===== src/rtl/led_pwm_driver.sv =====
// ---------------------------------------------------------------------------
// led_pwm_driver
//
// Turns per-channel duty registers into PWM waveforms on the board LEDs.
// A prescaler divides clk into phase steps. A phase counter sweeps
// 0 .. 2^DUTY_WIDTH-2, so one PWM period is PRESCALE*(2^DUTY_WIDTH-1) cycles.
// Duties are captured into shadow registers at each period start, so a
// brightness change never lands part-way through a period. The LED mux output
// (i_mask) is applied unshadowed, so it gates the channel immediately.
//
// Ports:
//   clk            system clock
//   i_reset        asynchronous, active-high reset
//   i_enable       global PWM enable (level)
//   i_duty         packed duties, channel k = [k*DUTY_WIDTH +: DUTY_WIDTH]
//   i_mask         per-channel gate, 1 = channel may light
//   o_led          registered PWM outputs, polarity set by ACTIVE_LOW
//   o_period_start registered one-cycle pulse at the start of each period
// ---------------------------------------------------------------------------
module led_pwm_driver #(
    parameter int N_CHANNELS = 8,
    parameter int DUTY_WIDTH = 8,
    parameter int PRESCALE   = 196,
    parameter bit ACTIVE_LOW = 1'b1
) (
    input  logic                             clk,
    input  logic                             i_reset,
    input  logic                             i_enable,
    input  logic [N_CHANNELS*DUTY_WIDTH-1:0] i_duty,
    input  logic [N_CHANNELS-1:0]            i_mask,
    output logic [N_CHANNELS-1:0]            o_led,
    output logic                             o_period_start
);

    // A 1-bit prescaler when PRESCALE==1 keeps the declarations legal; it
    // then simply stays at 0 because every cycle is the last step cycle.
    localparam int PW = (PRESCALE > 1) ? $clog2(PRESCALE) : 1;
    localparam logic [PW-1:0]         PRESC_LAST = PW'(PRESCALE - 1);
    localparam logic [DUTY_WIDTH-1:0] PHASE_LAST = DUTY_WIDTH'((2 ** DUTY_WIDTH) - 2);
    localparam logic [N_CHANNELS-1:0] LED_OFF    = {N_CHANNELS{ACTIVE_LOW}};

    logic [PW-1:0]                           presc_q, presc_d;
    logic [DUTY_WIDTH-1:0]                   phase_q, phase_d;
    logic [N_CHANNELS-1:0][DUTY_WIDTH-1:0]   shadow_q, shadow_d;
    logic [N_CHANNELS-1:0]                   led_q, led_d;
    logic                                    period_start_q, period_start_d;

    logic                                    period_start;
    logic                                    step_last;
    logic [N_CHANNELS-1:0][DUTY_WIDTH-1:0]   cmp_val;
    logic [N_CHANNELS-1:0]                   chan_on;

    always_comb begin
        presc_d        = presc_q;
        phase_d        = phase_q;
        shadow_d       = shadow_q;
        cmp_val        = shadow_q;
        chan_on        = '0;
        period_start   = i_enable && (presc_q == '0) && (phase_q == '0);
        step_last      = (presc_q == PRESC_LAST);

        // Counters only run while enabled; disabling parks them at the
        // period origin so the next enabled cycle is a period start.
        if (!i_enable) begin
            presc_d = '0;
            phase_d = '0;
        end else if (step_last) begin
            presc_d = '0;
            phase_d = (phase_q == PHASE_LAST) ? '0 : phase_q + DUTY_WIDTH'(1);
        end else begin
            presc_d = presc_q + PW'(1);
        end

        for (int k = 0; k < N_CHANNELS; k++) begin
            // In the period-start cycle the shadow is still the old value,
            // so compare against the incoming duty directly; this lets the
            // new duty govern the very first step of the period.
            if (period_start) begin
                shadow_d[k] = i_duty[k*DUTY_WIDTH +: DUTY_WIDTH];
                cmp_val[k]  = i_duty[k*DUTY_WIDTH +: DUTY_WIDTH];
            end
            chan_on[k] = i_enable && i_mask[k] && (phase_q < cmp_val[k]);
        end

        led_d          = chan_on ^ LED_OFF;
        period_start_d = period_start;
    end

    always_ff @(posedge clk or posedge i_reset) begin
        if (i_reset) begin
            presc_q        <= '0;
            phase_q        <= '0;
            shadow_q       <= '0;
            led_q          <= LED_OFF;
            period_start_q <= 1'b0;
        end else begin
            presc_q        <= presc_d;
            phase_q        <= phase_d;
            shadow_q       <= shadow_d;
            led_q          <= led_d;
            period_start_q <= period_start_d;
        end
    end

    assign o_led          = led_q;
    assign o_period_start = period_start_q;

endmodule


===== config.mk =====
export PLATFORM = asap7
export DESIGN_NAME = led_pwm_driver
export DESIGN_NICKNAME = d
export VERILOG_FILES = /design/src/rtl/led_pwm_driver.sv
export SDC_FILE = /design/constraint.sdc
export NUM_CORES = 1
export LEC_CHECK = 0
export ABC_AREA = 1
export BUFFER_PORTS_ARGS = -buffer_cell BUFx2_ASAP7_75t_R
export CORE_MARGIN = 0.5
export CORE_UTILIZATION = 29
export CORNER = BC
export DETAILED_ROUTE_END_ITERATION = 12
export GPL_TIMING_DRIVEN = 0
export PLACE_DENSITY = 0.59
export RECOVER_POWER = 50
export SLEW_MARGIN = 20
export SYNTH_ARGS = -nofsm -noshare
export SYNTH_HDL_FRONTEND = slang
export SYNTH_SLANG_ARGS = --single-unit

===== constraint.sdc =====
# times in ps, capacitances in fF
create_clock -name clk -period 450 [get_ports clk]
set_clock_uncertainty 5 [all_clocks]
set_input_delay 67.5 -clock clk [delete_from_list [all_inputs] [get_ports clk]]
set_output_delay 67.5 -clock clk [all_outputs]
set_load 3 [all_outputs]

==> qor.yml, run 1 <==
status: "complete, no violations"
synthesis.area_sq_um: 113.7
period_minus_slack_ps: 292.1
synthFlopType: "DFFASRHQNx1"
r2r_end: "o_led[3]$_DFF_PP1_"
r2r_cells: 11
cts_made_buffers: 9
setup_viol: 0
first_pass_iters: 4
synth_seq_cells: 89
slew-limit-headroom_pct: 33.16
drc: 0
avgSynthCellArea_sq_um: 0.1318
nFillCells: 1902
synthToLayoutAreaGrowth_pct: 14.59
gp_congestion: 0.5558
synth_warnings: 1
diodes: 0
grt_pass1_vias: 7597
fin_ws_ps: 157.9
power_mw: 1.583
cp_max_fo: 10
drive_gt1_share_pct: 21.69
critPathKind: "reg -> reg"
die_y_um: 20.80
insertion_delay_ps: 52
synthArstFlopShare_pct: 100.0
ios: 84
die_area_sq_um: 432.5
regArea_sq_um: 33.74
min_path_cells: 3
root_buffer: "BUFx4"
cts_buffer_depth: 2
hp-start: "i_duty[40]"
fin_nets: 1121
synth_common_cells: "NAND2x1, AOI21x1, DFFASRHQNx1, INVx1, NAND3x1"
h-tree-depth: 3
r2r_start: "phase_q[5]$_DFFE_PP0P_"
initial_core_util_pct: 29.26
finalHoldViolations: 0
globalRouteTotalUtil_pct: 7.697
p_per_area_mw_per_mm2: 12160
rows: 73
antenna_left: 0
core-area_sq_um: 388.5
cts_hold_buf: 0
clk_pin_slew_worst_paths_ps: 25
synth_cells: 862
cp-start-kind: "flop"
ys_types: 29
grt.overflow.total: 0
finalCritPeriodShare_pct: 64.91
fmax_mhz: 3424
grt_pass1_wl_mm: 4.107
synth_area_leaders: "DFFASRHQNx1, AOI21x1, NAND2x1, NAND3x1, OAI21x1"
yosysTopAreaCell: "DFFASRHQNx1"
via_count: 8087
drt-vias-per-instance: 6.756
cts_resized: 0
drt_iter0_markers: 116
place_hpwl_mm: 2.086
place_ws_ps: 135.5
grt_max_degree: 37
route.m4.wl_um: 186
drt_wl_total_mm: 2.675
clkSinkCount: 89
m3_length_mm: 1.288
maxSlewViolCount: 0
wl_per_cell_um: 2.235
max_cap_violations: 0
ir_drop_mv: 2.797
tns_ps: 0
cts_tree: "done"
yosys.cell_count.top_type: "NAND2x1"
postCtsSetupBuffers: 0
io_buffers: 83
tightest_slew_ps: 213.9
worst_setup_path_end_kind: "flop"
holdPathEnd: "shadow_q[40]$_DFF_PP0_"
p_leak_nw: 70.03
rsz0062_at_grt: "no"
rrSetupSlack_ps: 158
yosys.area.top_type_share_pct: 29.69
ys_seq_area_share_pct: 29.69
cp_data_arrival_time_ps: 325
cp_data_required_time_ps: 482
holdCritPathClass: "in -> reg"
dieWidth_um: 20.80
multiInputGateArea_sq_um: 70.41
wl_m2_mm: 1.140
cell usage in the layout (no fill, tap or decap), types with 2 or more instances in the layout:
| master | count |
|---|---|
| TIEHIx1 | 89 |
| AND2x2 | 12 |
| NOR2x1 | 62 |
| INVx1 | 85 |
| INVx2 | 2 |
| INVx5 | 2 |
| AND3x1 | 9 |
| OAI21x1 | 61 |
| NOR2x2 | 4 |
| XOR2x2 | 16 |
| OR4x1 | 3 |
| BUFx5 | 2 |
| AO21x1 | 69 |
| BUFx6f | 3 |
| INVx3 | 3 |
| OA21x2 | 3 |
| AND4x1 | 2 |
| BUFx12f | 6 |
| NAND3x1 | 74 |
| BUFx4 | 9 |
| BUFx3 | 14 |
| BUFx2 | 103 |
| DFFASRHQNx1 | 89 |
| NAND2x2 | 36 |
| AOI21x1 | 132 |
| NAND2x1 | 147 |
| BUFx4f | 6 |
worst max path at each step:
stage	slack, ps	start	to	cells past startpoint
6_report	158	phase_q[5]$_DFFE_PP0P_	o_led[3]$_DFF_PP1_	11
2_1_floorplan	136	i_reset	o_led[0]$_DFF_PP1_	1
3_3_place_gp	45	i_reset	o_led[3]$_DFF_PP1_	2
5_1_grt	148	phase_q[5]$_DFFE_PP0P_	o_led[3]$_DFF_PP1_	11
3_5_place_dp	135	i_enable	o_led[3]$_DFF_PP1_	12
4_1_cts	164	phase_q[5]$_DFFE_PP0P_	o_led[3]$_DFF_PP1_	11
state kept, by name (all words and copies together), names as in the netlist:
signal	count
o_period_start	1
presc_q	8
o_led	8
phase_q	8
shadow_q	64
routing by layer:
layer,global-route usage [%],vias to the layer above,share of wire [%]
M4,1.822,64,7.0
M2,19.06,4584,43
M7,0,-,0
M3,15.05,349,48
M5,1.591,0,2.2
M6,0,0,0
M1,-,3090,-
final cells by class:
type | instances | area share, %
Multi-Input combinational cell | 634 | 54.06
Clock buffer | 11 | 1.019
Tie cell | 89 | 2.989
Timing Repair Buffer | 85 | 4.758
Clock inverter | 5 | 0.7277
Buffer | 49 | 4.210
Inverter | 89 | 3.056
Sequential cell | 89 | 25.91
Tap cell | 146 | 3.269
power by group:
group / switching [mW] / total [mW] / internal [mW]
sequential: 0.0613 / 0.493 / 0.432
clock: 0.122 / 0.205 / 0.0829
combinational: 0.543 / 0.886 / 0.342
total: 0.727 / 1.58 / 0.857
logic make-up after synthesis:
logic type | synth area share, %
XOR/XNOR | 2.399
other | 0.03849
AO/OA/AOI/OAI | 25.49
buffers and inverters | 8.326
flip-flops | 29.69
AND/OR/NAND/NOR | 34.06
worst max-delay path, cell delays in order, from the launching register on:
cell	delay, ps
DFFASRHQNx1	58
NAND2x1	23
NOR2x2	14
NAND3x2	30
NOR2x2	23
BUFx12f	22
BUFx12f	18
NAND2x1	16
AOI21x1	11
OAI21x1	15
AOI21x1	15
OAI21x1	13
per-stage QoR:
| stage | instance area (sq um) | hold slack (ps) | std cells | utilization (%) |
|---|---|---|---|---|
| after floorplan | 117.5 | 39.98 | 950 | - |
| after detailed placement | 128.5 | 41.57 | 1181 | 33.07 |
| after global routing | 130.2 | 20.45 | 1197 | 33.52 |
| after CTS | 130.8 | 22.40 | 1197 | 33.66 |
| after global placement | 127.8 | 41.13 | 1179 | 32.90 |
| final | 130.2 | 23.47 | 1197 | 33.52 |
(Power assumes the default switching activity.)
==> inputs of run 2 (changes only) <==
==> constraint.sdc (replaced) <==
# times in ps, capacitances in fF
create_clock -name clk -period 300 [get_ports clk]
set_clock_uncertainty 5 [all_clocks]
set_input_delay 45 -clock clk [delete_from_list [all_inputs] [get_ports clk]]
set_output_delay 45 -clock clk [all_outputs]
set_load 3 [all_outputs]
==> qor.yml, run 2 (synthesis results as in run 1) <==
setup_viol: 0
holdPathEnd: "shadow_q[24]$_DFF_PP0_"
p_leak_nw: 70.79
cts_tree: "done"
grt_pass1_vias: 7600
multiInputGateArea_sq_um: 70.41
final_area_sq_um: 131.0
tightest_slew_ps: 212.4
wl_per_cell_um: 2.216
fmax_mhz: 3579
grt.overflow.total: 0
clkSinkCount: 89
critPathKind: "reg -> reg"
root_buffer: "BUFx4"
power_mw: 2.380
drc: 0
cp-start-kind: "flop"
io_buffers: 83
tns_ps: 0
fin_nets: 1130
holdCritPathClass: "in -> reg"
worst_setup_path_end_kind: "flop"
initial_core_util_pct: 29.26
drt_wl_total_mm: 2.673
globalRouteTotalUtil_pct: 7.699
hp-start: "i_duty[24]"
insertion_delay_ps: 52
max_stage_delay_ps: 52
die_area_sq_um: 432.5
m3_length_mm: 1.293
first_pass_iters: 4
diodes: 0
gp_congestion: 0.5558
mostFrequentLayoutCell: "NAND2x1"
grt_pass1_wl_mm: 4.108
rrSetupSlack_ps: 21
drt_iter0_markers: 117
route.m4.wl_um: 193
place_inst: 1181
cp_data_arrival_time_ps: 311
post-route-util_pct: 33.71
dieWidth_um: 20.80
crit_slowest_cell: "DFFASRHQNx1"
largest_reg_flops: 64
rows: 73
grt_max_degree: 37
crit_top_cell: "NOR2x1"
r2r_end: "o_led[6]$_DFF_PP1_"
place_hpwl_mm: 2.086
slew-limit-headroom_pct: 33.63
min_path_cells: 3
ios: 84
cts_made_buffers: 9
nFillCells: 1903
dpl-instance-area_sq_um: 128.5
wl_m2_mm: 1.127
antenna_left: 0
p_per_area_mw_per_mm2: 18170
synthToLayoutAreaGrowth_pct: 15.24
drt-vias-per-instance: 6.714
ir_drop_mv: 4.200
via_count: 8097
r2r_start: "presc_q[2]$_DFF_PP0_"
maxSlewViolCount: 0
die_y_um: 20.80
rsz0062_at_grt: "no"
mostFrequentLayoutCells: "NAND2x1, AOI21x1, BUFx2, DFFASRHQNx1, TIEHIx1"
max_cap_violations: 0
finalCritPeriodShare_pct: 93.14
cts_resized: 0
finalHoldViolations: 0
largest_register: "shadow_q"
period_minus_slack_ps: 279.4
regArea_sq_um: 33.74
r2r_cells: 12
crit_chain: "NAND2x1 -> INVx1 -> NAND2x1 -> NOR2x1 -> BUFx3 -> BUFx3 -> AO21x1 -> AOI21x1 -> NOR2x1 -> NOR2x1 -> AOI21x1 -> OAI21x1"
status: "complete, no violations"
fin_cells: 1206
hold-worst-slack_ps: 2.634
drive_gt1_share_pct: 22.36
cts_buffer_depth: 2
fin_ws_ps: 20.57
h-tree-depth: 3
cp_data_required_time_ps: 332
place_ws_ps: 7.973
clk_pin_slew_worst_paths_ps: 25
cp_max_fo: 10
core-area_sq_um: 388.5
run 2: layout make-up:
type / instances / area share [%]
buffer: 49 / 4.186
clock buffer: 11 / 1.013
clock inverter: 5 / 0.7236
inverter: 89 / 3.039
multi-input combinational: 634 / 53.76
sequential: 89 / 25.76
tap: 146 / 3.251
tie: 89 / 2.972
timing repair buffer: 94 / 5.299
run 2: worst max path at each step:
| stage | startpoint | to | cells after the start |
|---|---|---|---|
| CTS | phase_q[5]$_DFFE_PP0P_ | o_led[3]$_DFF_PP1_ | 11 |
| floorplan | i_reset | o_led[0]$_DFF_PP1_ | 1 |
| finish | presc_q[2]$_DFF_PP0_ | o_led[6]$_DFF_PP1_ | 12 |
| detailed placement | i_enable | o_led[3]$_DFF_PP1_ | 12 |
| global route | presc_q[2]$_DFF_PP0_ | o_led[3]$_DFF_PP1_ | 12 |
| global placement | i_reset | o_led[3]$_DFF_PP1_ | 2 |
run 2: repair_timing:
item / 4_1_cts / 5_1_grt
setup buffers: 0 / 6
hold buffers: 1 / 2
hold endpoints to repair: 1 / 2
endpoints found under the setup margin: 0 / 1
run 2: power by group:
part	leakage [nW]	total, mW	switching [mW]	internal (mW)
sequential	10.2	0.739	0.0919	0.648
clock	1.49	0.306	0.182	0.124
combinational	59.1	1.34	0.816	0.519
total	70.8	2.38	1.09	1.29
run 2: worst max-delay path: cells and delay by family, from the launching register on:
kind,cells,cell delay (ps)
AOI/OAI and AO/OA,4,61
buffers and inverters,3,63
DFF,1,52
and+or+nand+nor,5,77
run 2: metal layers:
metal / GRT usage, % / share of wire [%] / up-vias
M5: 1.591 / 2.2 / 0
M7: 0 / 0 / -
M1: - / - / 3108
M4: 1.822 / 7.2 / 65
M2: 19.06 / 42 / 4583
M6: 0 / 0 / 0
M3: 15.05 / 48 / 341
==> inputs of run 3 (changes only) <==
--- a/config.mk
+++ b/config.mk
@@ -7,6 +7,7 @@
 export LEC_CHECK = 0
 export ABC_AREA = 1
 export BUFFER_PORTS_ARGS = -buffer_cell BUFx2_ASAP7_75t_R
+export CORE_ASPECT_RATIO = 1.1
 export CORE_MARGIN = 0.5
 export CORE_UTILIZATION = 29
 export CORNER = BC
==> qor.yml, run 3 (synthesis results as in run 1) <==
dieWidth_um: 19.88
cp-start-kind: "flop"
cp_max_fo: 10
slew-limit-headroom_pct: 51.76
r2r_cells: 11
power_mw: 2.372
critPathKind: "reg -> reg"
rsz0062_at_grt: "no"
grt_use_m3_pct: 15.88
grt_max_degree: 40
io_buffers: 83
m3_length_mm: 1.377
grt_most_used_layer: "M2"
mostFrequentLayoutCell: "NAND2x1"
root_buffer: "BUFx4"
route.m4.wl_um: 179
status: "complete, no violations"
finalHoldViolations: 0
wl_m2_mm: 1.106
use_m4_pct: 2.217
r2r_start: "phase_q[5]$_DFFE_PP0P_"
grtUsagem2_pct: 18.40
rows: 76
cts_resized: 0
cp_data_arrival_time_ps: 321
tns_ps: 0
cp_data_required_time_ps: 333
tightest_slew_ps: 154.4
period_minus_slack_ps: 287.9
fin_nets: 1124
h-tree-depth: 3
grt_pass1_wl_mm: 4.119
drive_gt1_share_pct: 21.92
r2r_end: "o_led[3]$_DFF_PP1_"
initial_core_util_pct: 29.47
clkSinkCount: 89
mostFrequentLayoutCells: "NAND2x1, AOI21x1, BUFx2, DFFASRHQNx1, TIEHIx1"
cts_tree: "done"
maxSlewViolCount: 0
cts_buffer_depth: 2
cts_made_buffers: 9
worst_setup_path_end_kind: "flop"
antenna_left: 0
startpoint: "phase_q[5]$_DFFE_PP0P_"
diodes: 0
drc: 0
p_leak_nw: 70.13
p_per_area_mw_per_mm2: 18220
holdCritPathClass: "in -> reg"
rrSetupSlack_ps: 12
endpoint: "o_led[3]$_DFF_PP1_"
gp_congestion: 0.5682
synthToLayoutAreaGrowth_pct: 14.55
place_hpwl_mm: 2.116
grt_pass1_vias: 7427
via_count: 8087
ios: 84
insertion_delay_ps: 52
finalCritPeriodShare_pct: 95.97
fmax_mhz: 3473
largest_register: "shadow_q"
max_cap_violations: 0
first_pass_iters: 4
largest_reg_flops: 64
drt_wl_total_mm: 2.716
globalRouteTotalUtil_pct: 7.804
core-area_sq_um: 385.6
drt-vias-per-instance: 6.706
grt.overflow.total: 0
wl_per_cell_um: 2.252
ir_drop_mv: 4.311
clk_pin_slew_worst_paths_ps: 23
die_y_um: 21.76
setup_viol: 0
die_area_sq_um: 432.5
drt_iter0_markers: 111
run 3: cell count changes in the layout (fill, tap and decap cells not counted), sizes merged:
cell,previous run,this run
BUF,154,149
CKINVDC,2,0
INV,92,93
run 3: worst min path at each step:
stage / cells past startpoint / endpoint / startpoint / slack (ps)
floorplan: 2 / shadow_q[40]$_DFF_PP0_ / shadow_q[40]$_DFF_PP0_ / 40
global placement: 2 / shadow_q[40]$_DFF_PP0_ / shadow_q[40]$_DFF_PP0_ / 41
detailed placement: 2 / shadow_q[16]$_DFF_PP0_ / shadow_q[16]$_DFF_PP0_ / 42
CTS: 3 / shadow_q[40]$_DFF_PP0_ / i_duty[40] / 0.7
global route: 3 / shadow_q[26]$_DFF_PP0_ / i_duty[26] / 0.2
finish: 3 / shadow_q[26]$_DFF_PP0_ / i_duty[26] / 4
run 3: final cells by class:
cell class              count  area (sq um)
tie cells                  89         3.893
multi-input cells         634         70.41
fillers                  1919         255.4
flip-flops and latches     89         33.74
plain buffers              49         5.482
well taps                 152         4.432
inverters                  89         3.980
clock inverters             4        0.3937
repair buffers             88         6.415
clock buffers              12         1.443
run 3: through the flow:
step	utilization [%]	area (sq um)	setup WS, ps	instances	hold WS [ps]
after detailed placement	33.36	128.7	8.852	1187	41.61
after floorplan	-	117.5	8.772	950	39.98
after global placement	33.19	128.0	-78.01	1185	41.14
final	33.76	130.2	12.08	1206	3.928
after global routing	33.76	130.2	0.7347	1206	0.1542
after CTS	33.86	130.6	14.86	1204	0.6944
run 3: worst max-delay path, stage by stage (launching register included):
cell	delay [ps]
DFFASRHQNx1	58
NAND2x1	23
NOR2x2	14
NAND3x2	31
NOR2x2	23
BUFx12f	22
BUFx12f	18
NAND2x1	15
AOI21x1	11
OAI21x1	16
AOI21x1	15
OAI21x1	13
run 3: repair_timing:
action	CTS	global route
hold buffers	1	2
setup buffers	0	0
hold endpoints to repair	7	2
run 3: report_power, final:
part           switching, mW  internal (mW)
combinational          0.818          0.514
clock                  0.175          0.127
sequential            0.0902          0.647
total                   1.08           1.29
run 3: metal layers:
metal	vias up	part of all wire, %
M6	0	0
M4	56	6.6
M5	0	2.0
M7	-	0
M3	302	51
M1	3096	-
M2	4633	41
